The PDK used here is IHP SG13G2 with a modified .lib file: the timing, capacitance and power values were changed, while the .lef, .gds and wire RC files are unchanged. All results below are for the modified .lib, and differ from what the original PDK gives.

`src/rtl/fifo_stream_pkg.sv`:
```
// Shared constants and pointer helper for the FIFO read-side stream adapter.
package fifo_stream_pkg;

  localparam int FRS_BUF_DEPTH = 3;
  localparam int FRS_PTR_W     = 2;
  localparam int FRS_LVL_W     = 2;

  // Circular increment over the FRS_BUF_DEPTH buffer slots.
  function automatic logic [FRS_PTR_W-1:0] frs_ptr_inc(input logic [FRS_PTR_W-1:0] ptr);
    logic [FRS_PTR_W-1:0] nxt;
    if (ptr == FRS_PTR_W'(FRS_BUF_DEPTH - 1)) begin
      nxt = {FRS_PTR_W{1'b0}};
    end else begin
      nxt = ptr + FRS_PTR_W'(1);
    end
    return nxt;
  endfunction

endpackage

```
`src/rtl/stream_buf3.sv`:
```
// Three-entry in-order buffer with push/pop and occupancy; head entry is
// presented combinationally from registered storage.
module stream_buf3
  import fifo_stream_pkg::*;
#(
  parameter int DATA_WIDTH = 32
) (
  input  logic                  clk,
  input  logic                  rst,
  input  logic                  push,
  input  logic [DATA_WIDTH-1:0] push_data,
  input  logic                  pop,
  output logic [DATA_WIDTH-1:0] head_data,
  output logic [FRS_LVL_W-1:0]  level
);

  logic [DATA_WIDTH-1:0] mem_r [FRS_BUF_DEPTH];
  logic [FRS_PTR_W-1:0]  head_r;
  logic [FRS_PTR_W-1:0]  tail_r;
  logic [FRS_LVL_W-1:0]  level_r;

  // Storage, pointers and occupancy advance on push and pop.
  always_ff @(posedge clk or posedge rst) begin
    if (rst) begin
      mem_r   <= '{default: '0};
      head_r  <= {FRS_PTR_W{1'b0}};
      tail_r  <= {FRS_PTR_W{1'b0}};
      level_r <= {FRS_LVL_W{1'b0}};
    end else begin
      if (push) begin
        mem_r[tail_r] <= push_data;
        tail_r        <= frs_ptr_inc(tail_r);
      end
      if (pop) begin
        head_r <= frs_ptr_inc(head_r);
      end
      case ({push, pop})
        2'b10:   level_r <= level_r + FRS_LVL_W'(1);
        2'b01:   level_r <= level_r - FRS_LVL_W'(1);
        default: level_r <= level_r;
      endcase
    end
  end

  // Head slot select.
  always_comb begin
    head_data = {DATA_WIDTH{1'b0}};
    case (head_r)
      2'd0:    head_data = mem_r[0];
      2'd1:    head_data = mem_r[1];
      2'd2:    head_data = mem_r[2];
      default: head_data = {DATA_WIDTH{1'b0}};
    endcase
  end

  assign level = level_r;

endmodule

```
`src/rtl/fifo_rd_stream.sv`:
```
// Drains an async FIFO read port into a valid/ready stream through a 3-entry
// prefetch buffer. Define FIFO_RD_STREAM_LAST_EN to generate m_last every PKT_LEN beats.
module fifo_rd_stream
  import fifo_stream_pkg::*;
#(
  parameter int DATA_WIDTH = 32,
  parameter int PKT_LEN    = 16
) (
  input  logic                  rd_clk,
  input  logic                  rd_rst,
  input  logic                  enable,
  input  logic                  fifo_empty,
  output logic                  fifo_rd_en,
  input  logic [DATA_WIDTH-1:0] fifo_rd_data,
  output logic                  m_valid,
  input  logic                  m_ready,
  output logic [DATA_WIDTH-1:0] m_data,
  output logic                  m_last,
  output logic [1:0]            buf_level
);

  localparam int CRD_W = FRS_LVL_W + 1;

  logic                 pending_r;
  logic [FRS_LVL_W-1:0] level_s;
  logic [CRD_W-1:0]     credit_s;
  logic                 rd_en_s;
  logic                 m_valid_s;
  logic                 pop_s;

  // Reads are issued only while buffered plus in-flight words leave a free slot,
  // so the capture can never overflow and m_ready never reaches the read strobe.
  always_comb begin
    credit_s = {1'b0, level_s} + {{FRS_LVL_W{1'b0}}, pending_r};
    rd_en_s  = 1'b0;
    if (enable && !fifo_empty && (credit_s < CRD_W'(FRS_BUF_DEPTH))) begin
      rd_en_s = 1'b1;
    end else begin
      rd_en_s = 1'b0;
    end
  end

  // FIFO read data arrives one cycle after an accepted read.
  always_ff @(posedge rd_clk or posedge rd_rst) begin
    if (rd_rst) begin
      pending_r <= 1'b0;
    end else begin
      pending_r <= rd_en_s;
    end
  end

  assign m_valid_s = (level_s != {FRS_LVL_W{1'b0}});
  assign pop_s     = m_valid_s && m_ready;

  stream_buf3 #(
    .DATA_WIDTH (DATA_WIDTH)
  ) u_buf (
    .clk       (rd_clk),
    .rst       (rd_rst),
    .push      (pending_r),
    .push_data (fifo_rd_data),
    .pop       (pop_s),
    .head_data (m_data),
    .level     (level_s)
  );

  assign fifo_rd_en = rd_en_s;
  assign m_valid    = m_valid_s;
  assign buf_level  = level_s;

`ifdef FIFO_RD_STREAM_LAST_EN
  localparam int CNT_W = (PKT_LEN > 1) ? $clog2(PKT_LEN) : 1;
  localparam logic [CNT_W-1:0] LAST_BEAT = CNT_W'(PKT_LEN - 1);

  logic [CNT_W-1:0] beat_r;

  // Beat position within the packet; only reset clears it.
  always_ff @(posedge rd_clk or posedge rd_rst) begin
    if (rd_rst) begin
      beat_r <= {CNT_W{1'b0}};
    end else if (pop_s) begin
      beat_r <= (beat_r == LAST_BEAT) ? {CNT_W{1'b0}} : beat_r + CNT_W'(1);
    end else begin
      beat_r <= beat_r;
    end
  end

  assign m_last = m_valid_s && (beat_r == LAST_BEAT);
`else
  assign m_last = 1'b0;
`endif

endmodule

```
`config.mk`:
```
export PLATFORM = ihp-sg13g2
export DESIGN_NAME = fifo_rd_stream
export DESIGN_NICKNAME = d
export VERILOG_FILES = /design/src/rtl/fifo_stream_pkg.sv /design/src/rtl/stream_buf3.sv /design/src/rtl/fifo_rd_stream.sv
export SDC_FILE = /design/constraint.sdc
export NUM_CORES = 1
export LEC_CHECK = 0
export ABC_CLOCK_PERIOD_IN_PS = 2800
export BUFFER_PORTS_ARGS = -buffer_cell sg13g2_buf_1
export CAP_MARGIN = 10
export CORE_MARGIN = 25
export CORE_UTILIZATION = 51
export CTS_CLUSTER_DIAMETER = 120
export DETAILED_ROUTE_END_ITERATION = 10
export GPL_ROUTABILITY_DRIVEN = 1
export LIB_FILES = /design/modified/sg13g2_stdcell_typ_1p20V_25C.lib
export PLACE_DENSITY = 0.78
export REMOVE_ABC_BUFFERS = 1
export SETUP_SLACK_MARGIN = 0.3
export SYNTH_ARGS = -nofsm -noshare
export SYNTH_HDL_FRONTEND = slang
export SYNTH_SLANG_ARGS = --single-unit
```
`constraint.sdc`:
```
create_clock -name rd_clk -period 2.8 [get_ports rd_clk]
set_input_delay 0.28 -clock rd_clk [delete_from_list [all_inputs] [get_ports rd_clk]]
set_output_delay 0.28 -clock rd_clk [all_outputs]
set_load 0.005 [all_outputs]
```
`ihp-sg13g2_excerpts/config.mk`:
```
# From ihp-sg13g2/config.mk (excerpt)
# A value set with ?= is a default, which the design's own settings replace.
export DONT_USE_CELLS += \
sg13g2_lgcp_1 \
sg13g2_sighold \
sg13g2_slgcp_1 \
sg13g2_dfrbp_2
export IO_PLACER_V ?= Metal2
export IO_PLACER_H ?= Metal3
export CORE_MARGIN ?= 17.5
export PLACE_DENSITY ?= 0.65
export MIN_ROUTING_LAYER    ?= Metal2
export MAX_ROUTING_LAYER    ?= Metal5
```
`ihp-sg13g2_excerpts/tech.lef`:
```
# From ihp-sg13g2/lef/sg13g2_tech.lef (excerpt)
LAYER Metal2
  TYPE ROUTING ;
  DIRECTION VERTICAL ;
  PITCH 0.48 ;
  WIDTH 0.20 ;
END Metal2
LAYER Metal3
  TYPE ROUTING ;
  DIRECTION HORIZONTAL ;
  PITCH 0.42 ;
  WIDTH 0.20 ;
END Metal3
LAYER Metal4
  TYPE ROUTING ;
  DIRECTION VERTICAL ;
  PITCH 0.48 ;
  WIDTH 0.20 ;
END Metal4
LAYER Metal5
  TYPE ROUTING ;
  DIRECTION HORIZONTAL ;
  PITCH 0.42 ;
  WIDTH 0.20 ;
END Metal5
# From ihp-sg13g2/lef/sg13g2_stdcell.lef (excerpt)
SITE CoreSite
  CLASS CORE ;
  SIZE 0.48 BY 3.78 ;
END CoreSite
```
`ihp-sg13g2_excerpts/setRC.tcl`:
```
# From ihp-sg13g2/setRC.tcl (excerpt)
# Resistance in kohm and capacitance in pF, per um of wire. Final timing uses extracted values instead.
set_layer_rc -layer Metal2 -resistance 2.53519E-03 -capacitance 1.69121E-04
set_layer_rc -layer Metal3 -resistance 1.54329E-03 -capacitance 1.82832E-04
set_layer_rc -layer Metal4 -resistance 6.31424E-04 -capacitance 1.66454E-04
set_layer_rc -layer Metal5 -resistance 6.84051E-04 -capacitance 8.57431E-05
set_wire_rc -signal -resistance 2.07259E-03 -capacitance 1.73072E-04
set_wire_rc -clock -resistance 2.48603E-03 -capacitance 1.44812E-04
```
`ihp-sg13g2_excerpts/modified/cells.lib`:
```
/* modified .lib: these are not the original PDK's values */
/* An excerpt, not the whole library; the values are the modified ones that the flow read. It holds,
   for a selection of cell families, the type with the most instances after synthesis of run 1. It
   also covers part of the worst setup path after synthesis of run 1. Delay tables are given for
   some arcs of that path, cut to the rows and columns near its slews and loads. The other tables
   are samples, cut to their first index points. Other cells, attributes and tables are omitted. */
/* /design/modified/sg13g2_stdcell_typ_1p20V_25C.lib (modified) */
library (sg13g2_stdcell_typ_1p20V_25C) {
  delay_model : table_lookup;
  capacitive_load_unit (1,pf);
  leakage_power_unit : "1pW";
  time_unit : "1ns";
  voltage_unit : "1V";
  nom_voltage : 1.2;
  power_lut_template (POWER_7x7ds1) {
    variable_1 : input_transition_time;
    variable_2 : total_output_net_capacitance;
  }
  lu_table_template (TIMING_DELAY_7x7ds1) {
    variable_1 : input_net_transition;
    variable_2 : total_output_net_capacitance;
  }
  power_lut_template (passive_POWER_7x1ds1) {
    variable_1 : input_transition_time;
  }
  cell (sg13g2_a21oi_1) {
    area : 9.072;
    cell_leakage_power : 67.5414;
    pin (Y) {
      direction : "output";
      function : "!((A1*A2)+B1)";
      timing () {
        related_pin : "A2";
        timing_sense : negative_unate;
        timing_type : combinational;
        cell_fall (TIMING_DELAY_7x7ds1) {
          index_1 ("0.0186, 0.0966");
          index_2 ("0.001, 0.0234");
          values ( \
            "0.0371674, 0.117507", \
            "0.0616464, 0.149246" \
          );
        }
      }
    }
    pin (A1) {
      direction : "input";
      capacitance : 0.00364684;
    }
    pin (A2) {
      direction : "input";
      capacitance : 0.00368988;
    }
    pin (B1) {
      direction : "input";
      capacitance : 0.00348273;
    }
  }
  cell (sg13g2_and2_1) {
    area : 9.072;
    cell_leakage_power : 144.491;
    pin (X) {
      direction : "output";
      function : "(A*B)";
      timing () {
        related_pin : "A";
        timing_sense : positive_unate;
        timing_type : combinational;
        cell_rise (TIMING_DELAY_7x7ds1) {
          index_1 ("0.0186, 0.0966, 0.174");
          index_2 ("0.001, 0.0234");
          values ( \
            "0.0371266, 0.0756459", \
            "0.0551528, 0.0942172", \
            "0.0669822, 0.106509" \
          );
        }
      }
    }
    pin (A) {
      direction : "input";
      capacitance : 0.00239001;
    }
    pin (B) {
      direction : "input";
      capacitance : 0.00238395;
    }
  }
  cell (sg13g2_buf_1) {
    area : 7.2576;
    cell_leakage_power : 76.1187;
    pin (X) {
      direction : "output";
      function : "A";
    }
    pin (A) {
      direction : "input";
      capacitance : 0.0026029;
    }
  }
  cell (sg13g2_buf_2) {
    area : 9.072;
    pin (X) {
      direction : "output";
      function : "A";
      timing () {
        related_pin : "A";
        timing_sense : positive_unate;
        timing_type : combinational;
        cell_rise (TIMING_DELAY_7x7ds1) {
          index_1 ("0.0186, 0.0966");
          index_2 ("0.001, 0.0468");
          values ( \
            "0.0381264, 0.0858174", \
            "0.0635857, 0.112012" \
          );
        }
      }
    }
    pin (A) {
      direction : "input";
      capacitance : 0.00301215;
    }
  }
  cell (sg13g2_dfrbpq_1) {
    area : 48.9888;
    cell_leakage_power : 602.409;
    pin (Q) {
      direction : "output";
      function : "IQ";
      timing () {
        related_pin : "CLK";
        timing_sense : non_unate;
        timing_type : rising_edge;
        cell_rise (TIMING_DELAY_7x7ds1) {
          index_1 ("0.0186, 0.0966");
          index_2 ("0.001, 0.0234");
          values ( \
            "0.107855, 0.152874", \
            "0.133779, 0.179194" \
          );
        }
      }
    }
    pin (CLK) {
      direction : "input";
      capacitance : 0.00379446;
      internal_power () {
        rise_power (passive_POWER_7x1ds1) {
          index_1 ("0.0186, 0.0966, 0.174");
          values ( \
            "0.0079537, 0.00767556, 0.00769457" \
          );
        }
      }
    }
    pin (D) {
      direction : "input";
      capacitance : 0.00194488;
    }
    pin (RESET_B) {
      direction : "input";
      capacitance : 0.00696872;
    }
    ff (IQ,IQN) {
      clear : "RESET_B'";
      clocked_on : "CLK";
      next_state : "D";
    }
  }
  cell (sg13g2_inv_1) {
    area : 5.4432;
    cell_leakage_power : 59.223;
    pin (Y) {
      direction : "output";
      function : "!(A)";
      timing () {
        related_pin : "A";
        timing_sense : negative_unate;
        timing_type : combinational;
        cell_rise (TIMING_DELAY_7x7ds1) {
          index_1 ("0.0186, 0.0966");
          index_2 ("0.001, 0.0234");
          values ( \
            "0.0203591, 0.0840479", \
            "0.0394351, 0.126105" \
          );
        }
      }
    }
    pin (A) {
      direction : "input";
      capacitance : 0.00349829;
    }
  }
  cell (sg13g2_mux2_1) {
    area : 18.144;
    cell_leakage_power : 150.267;
    pin (X) {
      direction : "output";
      function : "(!S*A0)+(S*A1)";
      timing () {
        related_pin : "A0";
        timing_sense : positive_unate;
        timing_type : combinational;
        cell_rise (TIMING_DELAY_7x7ds1) {
          index_1 ("0.0186, 0.0966, 0.174");
          index_2 ("0.001, 0.0234");
          values ( \
            "0.0738744, 0.139909", \
            "0.107082, 0.173428", \
            "0.12968, 0.196861" \
          );
        }
      }
      internal_power () {
        related_pin : "S";
        rise_power (POWER_7x7ds1) {
          index_1 ("0.0186, 0.0966");
          index_2 ("0.001, 0.0234, 0.039");
          values ( \
            "0.00735218, 0.00766047, 0.00768274", \
            "0.0072782, 0.00757085, 0.00761816" \
          );
        }
      }
    }
    pin (A0) {
      direction : "input";
      capacitance : 0.0035313;
    }
    pin (A1) {
      direction : "input";
      capacitance : 0.00366345;
    }
    pin (S) {
      direction : "input";
      capacitance : 0.00641389;
    }
  }
  cell (sg13g2_nand2_1) {
    area : 7.2576;
    cell_leakage_power : 52.8096;
    pin (Y) {
      direction : "output";
      function : "!(A*B)";
      timing () {
        related_pin : "A";
        timing_sense : negative_unate;
        timing_type : combinational;
        cell_rise (TIMING_DELAY_7x7ds1) {
          index_1 ("0.0186, 0.0966");
          index_2 ("0.001, 0.0234, 0.039");
          values ( \
            "0.0145395, 0.0555906, 0.0832614", \
            "0.0279716, 0.0828883, 0.111546" \
          );
        }
      }
    }
    pin (A) {
      direction : "input";
      capacitance : 0.00323224;
    }
    pin (B) {
      direction : "input";
      capacitance : 0.00333549;
    }
  }
  cell (sg13g2_nor2b_1) {
    area : 9.072;
    cell_leakage_power : 97.6935;
    pin (Y) {
      direction : "output";
      function : "!(A+!B_N)";
      timing () {
        related_pin : "A";
        timing_sense : negative_unate;
        timing_type : combinational;
        cell_rise (TIMING_DELAY_7x7ds1) {
          index_1 ("0.0186, 0.0966, 0.174");
          index_2 ("0.001, 0.0234");
          values ( \
            "0.02084, 0.0991719", \
            "0.0343699, 0.119982", \
            "0.0416636, 0.139713" \
          );
        }
      }
      internal_power () {
        related_pin : "B_N";
        rise_power (POWER_7x7ds1) {
          index_1 ("0.0186, 0.0966");
          index_2 ("0.001, 0.0234");
          values ( \
            "0.0038856, 0.00403455", \
            "0.00379687, 0.00398753" \
          );
        }
      }
    }
    pin (A) {
      direction : "input";
      capacitance : 0.00271884;
    }
    pin (B_N) {
      direction : "input";
      capacitance : 0.00210731;
    }
  }
  cell (sg13g2_o21ai_1) {
    area : 9.072;
    cell_leakage_power : 81.0496;
    pin (Y) {
      direction : "output";
      function : "!((A1+A2)*B1)";
      timing () {
        related_pin : "A2";
        timing_sense : negative_unate;
        timing_type : combinational;
        cell_rise (TIMING_DELAY_7x7ds1) {
          index_1 ("0.0186, 0.0966");
          index_2 ("0.001, 0.0234, 0.039");
          values ( \
            "0.0409387, 0.151455, 0.226615", \
            "0.0615282, 0.176394, 0.251801" \
          );
        }
      }
    }
    pin (A1) {
      direction : "input";
      capacitance : 0.00367499;
    }
    pin (A2) {
      direction : "input";
      capacitance : 0.00364125;
    }
    pin (B1) {
      direction : "input";
      capacitance : 0.0034985;
    }
  }
  cell (sg13g2_or2_1) {
    area : 9.072;
    cell_leakage_power : 108.001;
    pin (X) {
      direction : "output";
      function : "(A+B)";
      timing () {
        related_pin : "A";
        timing_sense : positive_unate;
        timing_type : combinational;
        cell_rise (TIMING_DELAY_7x7ds1) {
          index_1 ("0.0186, 0.0966");
          index_2 ("0.001, 0.0234");
          values ( \
            "0.0349474, 0.0758514", \
            "0.0579888, 0.0992174" \
          );
        }
      }
    }
    pin (A) {
      direction : "input";
      capacitance : 0.00249344;
    }
    pin (B) {
      direction : "input";
      capacitance : 0.00232009;
    }
  }
  cell (sg13g2_tielo) {
    area : 7.2576;
    cell_leakage_power : 41.6506;
    pin (L_LO) {
      direction : "output";
      function : "0";
    }
  }
  cell (sg13g2_xnor2_1) {
    area : 14.5152;
    cell_leakage_power : 204.505;
    pin (Y) {
      direction : "output";
      function : "!(A^B)";
      timing () {
        related_pin : "A";
        timing_sense : non_unate;
        timing_type : combinational;
        cell_rise (TIMING_DELAY_7x7ds1) {
          index_1 ("0.0186, 0.0966, 0.174");
          index_2 ("0.001, 0.0234");
          values ( \
            "0.0505884, 0.173366", \
            "0.0762022, 0.203282", \
            "0.0921139, 0.229121" \
          );
        }
      }
    }
    pin (A) {
      direction : "input";
      capacitance : 0.00550935;
    }
    pin (B) {
      direction : "input";
      capacitance : 0.00498654;
    }
  }
}
```
Results with the modified .lib:
* The excerpt's cells in the synthesized netlist of run 1
** Instances and area
- dfrbpq_1 :: count 103, total area 5045.8 sq um
- mux2_1 :: count 94, total area 1705.5 sq um
- nor2b_1 :: count 35, total area 317.5 sq um
- o21ai_1 :: count 35, total area 317.5 sq um
- a21oi_1 :: count 33, total area 299.4 sq um
- nand2_1 :: count 22, total area 159.7 sq um
- buf_1 :: count 12, total area 87.1 sq um
- buf_2 :: count 5, total area 45.4 sq um
- inv_1 :: count 3, total area 16.3 sq um
- and2_1 :: count 2, total area 18.1 sq um
- xnor2_1 :: count 1, total area 14.5 sq um
- or2_1 :: count 1, total area 9.1 sq um
- tielo :: count 1, total area 7.3 sq um
- other types (11) :: count 34, total area 522.5 sq um
- total :: count 381, total area 8565.8 sq um

* Cell delays on the worst setup path before layout of run 1
Ideal clock, no wire load.
** Start of the path
- Path kind :: reg2out
- Clock arrival at the launching flip-flop :: 0.0000 ns
** Arc by arc
- dfrbpq_1 :: pins CLK->Q, transitions rise->rise, input slew 0.0000 ns, fanout 5, load 0.0160 pF, cell delay 0.1317 ns
- buf_1 :: pins A->X, transitions rise->rise, input slew 0.0515 ns, fanout 10, load 0.0286 pF, cell delay 0.0979 ns
- buf_2 :: pins A->X, transitions rise->rise, input slew 0.0847 ns, fanout 10, load 0.0358 pF, cell delay 0.0965 ns
- a21oi_1 :: pins A2->Y, transitions rise->fall, input slew 0.0570 ns, fanout 1, load 0.0034 pF, cell delay 0.0583 ns
- o21ai_1 :: pins A2->Y, transitions fall->rise, input slew 0.0379 ns, fanout 1, load 0.0050 pF, cell delay 0.0660 ns
** End of the path
- Arrival :: 0.4504 ns
- Required time :: 2.5200 ns
- Path slack :: 2.0696 ns

Results with the modified .lib:
==> metrics.txt, run 1 <==
# TYPE chip_impl_metric gauge
chip_impl_info{name="status",value="finished, violations left"} 1
chip_impl_info{name="violations",value="fanout limit"} 1
chip_impl_metric{name="final-setup-viol-count",unit=""} 0
chip_impl_metric{name="drive_gt1_frac",unit=""} 0.0657
chip_impl_metric{name="die_w",unit="um"} 180
chip_impl_metric{name="post-dp-hpwl",unit="um"} 11600
chip_impl_metric{name="synth_top_area_share",unit=""} 0.589
chip_impl_metric{name="cts-resized-gates",unit=""} 0
chip_impl_metric{name="static-leakage-power",unit="nW"} 357
chip_impl_metric{name="slew-limit-headroom",unit=""} 0.890
chip_impl_metric{name="worstSkewPairLatency",unit="ns"} 0.23
chip_impl_metric{name="synth.ff_latch_count",unit=""} 103
chip_impl_metric{name="vias_per_cell",unit=""} 6.12
chip_impl_metric{name="wirelength_per_cell",unit="um"} 29.6
chip_impl_metric{name="ant_nets",unit=""} 0
chip_impl_metric{name="finalHoldViolations",unit=""} 0
chip_impl_metric{name="global_route_usage_over_all_layers",unit=""} 0.0654
chip_impl_metric{name="numClockSinks",unit=""} 103
chip_impl_metric{name="core",unit="mm2"} 0.0161
chip_impl_metric{name="arrival",unit="ns"} 1.22
chip_impl_metric{name="antenna_cells",unit=""} 0
chip_impl_metric{name="first_global_vias",unit=""} 3475
chip_impl_metric{name="syn_area_per_cell",unit="um2"} 22.5
chip_impl_info{name="regToRegEndpoint",value="u_buf.mem_r[70]"} 1
chip_impl_metric{name="dpl-instance-area",unit="mm2"} 0.00911
chip_impl_metric{name="remaining_drc_errors",unit=""} 0
chip_impl_metric{name="syn2layout_area_growth",unit="%"} 12.5
chip_impl_metric{name="worst_ir_drop_vdd",unit="uV"} 7750
chip_impl_metric{name="worst_slew_pin_slew",unit="ns"} 0.275
chip_impl_metric{name="maxCapViolCount",unit=""} 0
chip_impl_metric{name="detail_route.iter0.violations",unit=""} 104
chip_impl_metric{name="initial_utilization",unit=""} 0.532
chip_impl_info{name="rsz0062_at_grt",value="no"} 1
chip_impl_metric{name="ctsLongestPathBuffers",unit=""} 2
chip_impl_metric{name="finalCriticalPeriod",unit="ns"} 1.50
chip_impl_metric{name="die_height",unit="um"} 180
chip_impl_metric{name="floorplan.io_pins",unit=""} 74
chip_impl_metric{name="grt_remaining_overflow",unit=""} 0
chip_impl_metric{name="synth_seq_area_share",unit=""} 0.589
chip_impl_metric{name="std_cell_rows",unit=""} 33
chip_impl_metric{name="reg2reg_depth",unit=""} 6
chip_impl_metric{name="skew",unit="ns"} 0.00262
chip_impl_metric{name="postCtsSetupBuffers",unit=""} 0
chip_impl_metric{name="n_tap_cell",unit=""} 0
chip_impl_metric{name="design.final.nets",unit=""} 532
chip_impl_metric{name="detailed_route_via_count",unit=""} 3071
chip_impl_metric{name="portBuffers",unit=""} 72
chip_impl_info{name="top_cells_by_area_synth",value="sg13g2_dfrbpq_1 (59%), sg13g2_mux2_1 (20%), sg13g2_nor2b_1 (3.7%)"} 1
chip_impl_metric{name="drt_pre_antenna_iters",unit=""} 4
chip_impl_info{name="timing.critical_path.to_type",value="output port"} 1
chip_impl_metric{name="post_cts_hold_buffer_count",unit=""} 0
chip_impl_metric{name="power.density",unit="mW/mm2"} 477
chip_impl_metric{name="wirelength",unit="um"} 14900
chip_impl_metric{name="antenna_violations_before_repair",unit=""} 0
chip_impl_metric{name="netlist_area",unit="mm2"} 0.00857
chip_impl_metric{name="num-fill-cells",unit=""} 798
chip_impl_metric{name="wire_length_of_the_first_global_routing_pass",unit="um"} 23700
chip_impl_info{name="min_path_type",value="in2reg"} 1
chip_impl_info{name="rr_startpoint",value="pending_r"} 1
chip_impl_metric{name="fmaxAchievable",unit="GHz"} 0.666
chip_impl_info{name="cts_root_buf",value="sg13g2_buf_4"} 1
chip_impl_metric{name="worst-path-max-fanout",unit=""} 8
chip_impl_info{name="min_from",value="fifo_empty"} 1
chip_impl_metric{name="die_area",unit="mm2"} 0.0323
chip_impl_metric{name="synth-warning-count",unit=""} 1
chip_impl_metric{name="synthesis.instances",unit=""} 381
chip_impl_metric{name="grt_max_degree",unit=""} 17
chip_impl_info{name="worst_setup_path_start_kind",value="flop"} 1
chip_impl_metric{name="clock_buffers_created_by_tritoncts",unit=""} 17
chip_impl_metric{name="fanout_violations",unit=""} 1
chip_impl_metric{name="utilization",unit=""} 0.598
chip_impl_metric{name="reg2reg_setup_slack",unit="ns"} 1.57
chip_impl_metric{name="whs_path_depth",unit=""} 3
chip_impl_info{name="tritoncts_clock_tree",value="built"} 1
chip_impl_metric{name="tns",unit="ns"} 0
chip_impl_metric{name="final_design_area_no_fill",unit="mm2"} 0.00963
chip_impl_metric{name="ys_types",unit=""} 24
chip_impl_info{name="synth_top_area_cell",value="sg13g2_dfrbpq_1"} 1
chip_impl_metric{name="slew_viol_final",unit=""} 0
chip_impl_metric{name="htree_levels",unit=""} 4
chip_impl_info{name="hold_end",value="pending_r"} 1
chip_impl_info{name="timing.setup.critical_path_class",value="reg2out"} 1
chip_impl_metric{name="required",unit="ns"} 2.52
chip_impl_metric{name="finalWeightedCongestion",unit=""} 0.513
chip_impl_metric{name="finalCritPeriodShare",unit=""} 0.536
chip_impl_metric{name="cts.reportedPaths.clkPinSlew",unit="ns"} 0.03
[metal layers]
layer | routed length [um] | GRT usage | vias to the layer above | part of all wire
Metal2 | 7770 | 0.161 | 1412 | 0.52
Metal1 | - | - | 1643 | -
Metal4 | 91 | 0 | 0 | 0.0061
Metal3 | 7000 | 0.107 | 16 | 0.47
Metal5 | 0 | 0 | - | 0
[cells by family after synthesis]
group | Yosys count | synth area share
compound gates | 71 | 0.0767
xor+xnor | 1 | 0.00169
other cells | 1 | 0.000847
mux | 97 | 0.206
buf+inv | 30 | 0.0417
flops | 103 | 0.589
simple gates | 78 | 0.0839
[registers in the layout, indices dropped and copies added, names as in the netlist]
signal        count
u_buf.level       2
u_buf.mem_r      96
u_buf.head_r      2
pending_r         1
u_buf.tail_r      2
[worst max-delay path: stages, from the launching register on]
cell	delay (ns)
sg13g2_dfrbpq_1	0.13
sg13g2_buf_1	0.11
sg13g2_buf_1	0.12
sg13g2_buf_1	0.11
sg13g2_buf_1	0.11
sg13g2_buf_1	0.12
sg13g2_buf_1	0.09
sg13g2_nor2b_1	0.03
sg13g2_a21oi_1	0.06
sg13g2_o21ai_1	0.04
sg13g2_buf_1	0.05
[synthesized netlist by cell type, drive strengths merged]
master / instances
dfrbpq: 103
mux2: 97
nor2b: 38
o21ai: 35
a21oi: 33
buf: 27
nand2: 23
nand3b: 11
inv: 3
a21o: 2
and2: 2
a221oi: 1
nand2b: 1
nor2: 1
nor3: 1
or2: 1
tielo: 1
xnor2: 1
[worst max-delay path by stage]
stage / startpoint / slack, ns / cells after the start / end
6_report: u_buf.head_r[1] / 1.30 / 10 / m_data[27]
5_1_grt: u_buf.head_r[1] / 1.15 / 9 / m_data[1]
4_1_cts: u_buf.head_r[1] / 1.29 / 10 / m_data[27]
3_5_place_dp: rd_rst / 1.50 / 6 / u_buf.mem_r[18]
3_3_place_gp: rd_rst / 1.54 / 6 / u_buf.mem_r[18]
2_1_floorplan: rd_rst / 0.12 / 1 / pending_r
[layout by cell type, fill, tap and decap left out, types with 2 or more instances in the layout]
master	count
sg13g2_buf_4	10
sg13g2_buf_8	16
sg13g2_mux2_1	94
sg13g2_inv_1	3
sg13g2_buf_1	122
sg13g2_nor2b_2	3
sg13g2_nor2b_1	35
sg13g2_a21oi_1	33
sg13g2_nand2_1	22
sg13g2_a21o_1	2
sg13g2_nand3b_1	11
sg13g2_and2_1	2
sg13g2_o21ai_1	35
sg13g2_mux2_2	3
sg13g2_dfrbpq_1	103
[stage by stage]
stage                     cells  hold WS, ns  worst slack [ns]  power (mW)
after CTS                   502        0.146              1.29        4.65
after global routing        502        0.142              1.15        4.91
final                       502        0.158              1.30        4.60
after floorplan             354        0.209             0.119        3.26
after detailed placement    476        0.222              1.50        3.80
after global placement      476        0.220              1.54        3.74
[power breakdown]
part           internal [mW]  switching [mW]  total (mW)
clock network          0.409           0.428       0.837
registers               2.14           0.275        2.41
logic                  0.652           0.699        1.35
total                   3.20            1.40        4.60
[layout make-up]
| cell class | count | area (um2) | share of cell area |
|---|---|---|---|
| inverter | 3 | 16.3 | 0.00170 |
| sequential | 103 | 5050 | 0.524 |
| clock buffer | 26 | 523 | 0.0542 |
| multi-input combinational | 247 | 3160 | 0.328 |
| timing repair buffer | 122 | 885 | 0.0919 |
| tie | 1 | 7.26 | 0.000753 |
No activity file was read; power rests on OpenSTA's default activity.
==> run 2, diff against run 1 <==
--- a/config.mk
+++ b/config.mk
@@ -5,16 +5,16 @@
 export SDC_FILE = /design/constraint.sdc
 export NUM_CORES = 1
 export LEC_CHECK = 0
-export ABC_CLOCK_PERIOD_IN_PS = 2800
+export ABC_CLOCK_PERIOD_IN_PS = 1600
 export BUFFER_PORTS_ARGS = -buffer_cell sg13g2_buf_1
 export CAP_MARGIN = 10
 export CORE_MARGIN = 25
-export CORE_UTILIZATION = 51
+export CORE_UTILIZATION = 57
 export CTS_CLUSTER_DIAMETER = 120
 export DETAILED_ROUTE_END_ITERATION = 10
 export GPL_ROUTABILITY_DRIVEN = 1
 export LIB_FILES = /design/modified/sg13g2_stdcell_typ_1p20V_25C.lib
-export PLACE_DENSITY = 0.78
+export PLACE_DENSITY = 0.82
 export REMOVE_ABC_BUFFERS = 1
 export SETUP_SLACK_MARGIN = 0.3
 export SYNTH_ARGS = -nofsm -noshare
==> constraint.sdc (replaced) <==
create_clock -name rd_clk -period 1.6 [get_ports rd_clk]
set_input_delay 0.16 -clock rd_clk [delete_from_list [all_inputs] [get_ports rd_clk]]
set_output_delay 0.16 -clock rd_clk [all_outputs]
set_load 0.005 [all_outputs]
Results with the modified .lib:
==> metrics.txt, run 2 (same netlist as run 1, synthesis figures left out) <==
# TYPE chip_impl_metric gauge
chip_impl_info{name="status",value="finished, violations left"} 1
chip_impl_info{name="violations",value="fanout limit"} 1
chip_impl_metric{name="worst-path-max-fanout",unit=""} 8
chip_impl_metric{name="die_w",unit="um"} 173
chip_impl_metric{name="antenna_violations_before_repair",unit=""} 0
chip_impl_metric{name="wirelength",unit="um"} 14600
chip_impl_metric{name="utilization",unit=""} 0.654
chip_impl_metric{name="post-dp-hpwl",unit="um"} 11300
chip_impl_metric{name="wire_length_of_the_first_global_routing_pass",unit="um"} 22800
chip_impl_metric{name="routed_length_on_metal4",unit="um"} 181
chip_impl_info{name="hold_end",value="pending_r"} 1
chip_impl_info{name="regToRegEndpoint",value="u_buf.mem_r[85]"} 1
chip_impl_metric{name="n_tap_cell",unit=""} 0
chip_impl_metric{name="maxCapViolCount",unit=""} 0
chip_impl_metric{name="final-setup-viol-count",unit=""} 0
chip_impl_metric{name="static-leakage-power",unit="nW"} 299
chip_impl_metric{name="design.final.nets",unit=""} 532
chip_impl_metric{name="ant_nets",unit=""} 0
chip_impl_metric{name="finalWeightedCongestion",unit=""} 0.504
chip_impl_metric{name="power_frac_clock",unit=""} 0.182
chip_impl_metric{name="initial_utilization",unit=""} 0.581
chip_impl_metric{name="htree_levels",unit=""} 4
chip_impl_metric{name="core",unit="mm2"} 0.0147
chip_impl_metric{name="tns",unit="ns"} 0
chip_impl_metric{name="clock_buffers_created_by_tritoncts",unit=""} 17
chip_impl_metric{name="drt_pre_antenna_iters",unit=""} 4
chip_impl_metric{name="p_sw",unit="mW"} 2.44
chip_impl_info{name="timing.critical_path.to_type",value="output port"} 1
chip_impl_metric{name="syn2layout_area_growth",unit="%"} 12.6
chip_impl_metric{name="wirelength_per_cell",unit="um"} 29.1
chip_impl_metric{name="required",unit="ns"} 1.44
chip_impl_info{name="rsz0062_at_grt",value="no"} 1
chip_impl_metric{name="metal3RoutedLength",unit="um"} 6690
chip_impl_metric{name="numClockSinks",unit=""} 103
chip_impl_metric{name="floorplan.io_pins",unit=""} 74
chip_impl_metric{name="worst_ir_drop_vdd",unit="uV"} 14500
chip_impl_metric{name="fmaxAchievable",unit="GHz"} 0.884
chip_impl_metric{name="post_cts_hold_buffer_count",unit=""} 0
chip_impl_metric{name="comb_power_share",unit=""} 0.293
chip_impl_metric{name="finalHoldViolations",unit=""} 0
chip_impl_metric{name="die_height",unit="um"} 173
chip_impl_metric{name="cts.reportedPaths.clkPinSlew",unit="ns"} 0.03
chip_impl_metric{name="power.density",unit="mW/mm2"} 833
chip_impl_metric{name="sw_frac_of_total",unit=""} 0.304
chip_impl_metric{name="first_global_vias",unit=""} 3404
chip_impl_metric{name="std_cell_rows",unit=""} 32
chip_impl_metric{name="remaining_drc_errors",unit=""} 0
chip_impl_metric{name="drive_gt1_frac",unit=""} 0.0757
chip_impl_metric{name="finalCritPeriodShare",unit=""} 0.707
chip_impl_info{name="top_signal_layer_used",value="Metal4"} 1
chip_impl_metric{name="global_route_usage_over_all_layers",unit=""} 0.0684
chip_impl_metric{name="grt_max_degree",unit=""} 17
chip_impl_metric{name="detail_route.iter0.violations",unit=""} 155
chip_impl_info{name="rr_startpoint",value="pending_r"} 1
chip_impl_info{name="layout_commonest_cell",value="sg13g2_buf_1"} 1
chip_impl_metric{name="fin_worst_hold_slack",unit="ns"} 0.0380
chip_impl_metric{name="slew-limit-headroom",unit=""} 0.893
chip_impl_info{name="tritoncts_clock_tree",value="built"} 1
chip_impl_info{name="worst_setup_path_start_kind",value="flop"} 1
chip_impl_metric{name="ctsLongestPathBuffers",unit=""} 2
chip_impl_metric{name="cts-resized-gates",unit=""} 0
chip_impl_info{name="min_path_type",value="in2reg"} 1
chip_impl_metric{name="slew_viol_final",unit=""} 0
chip_impl_metric{name="skew",unit="ns"} 0.00406
chip_impl_metric{name="reg2reg_depth",unit=""} 5
chip_impl_metric{name="reg2reg_setup_slack",unit="ns"} 0.63
chip_impl_metric{name="postCtsSetupBuffers",unit=""} 0
chip_impl_metric{name="die_area",unit="mm2"} 0.0298
chip_impl_metric{name="worst_slew_pin_slew",unit="ns"} 0.267
chip_impl_metric{name="portBuffers",unit=""} 72
chip_impl_metric{name="detailed_route_via_count",unit=""} 3132
chip_impl_metric{name="dpl_worst_slack",unit="ns"} 0.622
chip_impl_metric{name="fanout_violations",unit=""} 1
chip_impl_info{name="timing.setup.critical_path_class",value="reg2out"} 1
chip_impl_metric{name="power_share_of_the_sequential_group",unit=""} 0.525
chip_impl_metric{name="finalCriticalPeriod",unit="ns"} 1.13
chip_impl_metric{name="whs_path_depth",unit=""} 3
chip_impl_metric{name="worst_slack",unit="ns"} 0.469
chip_impl_metric{name="worstSkewPairLatency",unit="ns"} 0.23
chip_impl_metric{name="vias_per_cell",unit=""} 6.24
chip_impl_info{name="cts_root_buf",value="sg13g2_buf_4"} 1
chip_impl_metric{name="largest_reg_flops",unit=""} 96
chip_impl_info{name="leading_cell_types_in_the_layout_fill_and_taps_excluded",value="sg13g2_buf_1 (117), sg13g2_dfrbpq_1 (103), sg13g2_mux2_1 (94)"} 1
chip_impl_info{name="min_from",value="fifo_empty"} 1
chip_impl_metric{name="antenna_cells",unit=""} 0
chip_impl_info{name="top_register",value="u_buf.mem_r"} 1
chip_impl_metric{name="arrival",unit="ns"} 0.97
chip_impl_metric{name="grt_remaining_overflow",unit=""} 0
chip_impl_metric{name="metal2_length",unit="um"} 7750
chip_impl_metric{name="internal_power",unit="mW"} 5.59
-- run 2: changes by cell type in the layout (fill, tap and decap cells not counted) --
cell and change:
sg13g2_buf_2 +4, sg13g2_buf_1 -5, sg13g2_buf_4 +1
-- run 2: critical path, stage by stage (launching register included) --
cell and delay (ns):
sg13g2_dfrbpq_1 0.17, sg13g2_buf_1 0.12, sg13g2_buf_1 0.13, sg13g2_buf_1 0.12, sg13g2_a21oi_1 0.07, sg13g2_o21ai_1 0.07, sg13g2_buf_1 0.06
-- run 2: worst max-delay path by stage --
stage                               start               to  slack (ns)  depth (start not counted)
after floorplan                    rd_rst        pending_r       -0.96                          1
after global placement          pending_r  u_buf.mem_r[92]        0.67                          5
after detailed placement        pending_r  u_buf.mem_r[84]        0.62                          5
after CTS                 u_buf.head_r[1]       m_data[15]        0.45                          6
after global routing      u_buf.head_r[1]        m_data[1]        0.37                          6
final                     u_buf.head_r[1]       m_data[15]        0.47                          6
-- run 2: metal layers --
| layer | up-vias | GRT usage |
|---|---|---|
| Metal2 | 1451 | 0.165 |
| Metal1 | 1639 | - |
| Metal3 | 42 | 0.113 |
| Metal5 | - | 0 |
| Metal4 | 0 | 0.000922 |
-- run 2: layout make-up --
type,instances,area (um2)
fillers,668,5100
flip-flops and latches,103,5050
inverters,3,16.3
tie cells,1,7.26
clock buffers,26,523
multi-input cells,247,3160
repair buffers,122,900
-- run 2: power by group through the flow --
stage / clock, mW / sequential (mW) / combinational, mW
floorplan: 0 / 4.24 / 1.48
global placement: 0 / 4.20 / 2.33
detailed placement: 0 / 4.24 / 2.39
CTS: 1.48 / 4.23 / 2.42
global route: 1.57 / 4.32 / 2.66
finish: 1.46 / 4.22 / 2.36
-- run 2: through the flow --
step,cells,area (um2),total power [mW]
after CTS,502,9650,8.13
after floorplan,354,8220,5.71
after global routing,502,9650,8.56
after detailed placement,476,9120,6.63
after global placement,476,9120,6.52
final,502,9650,8.03
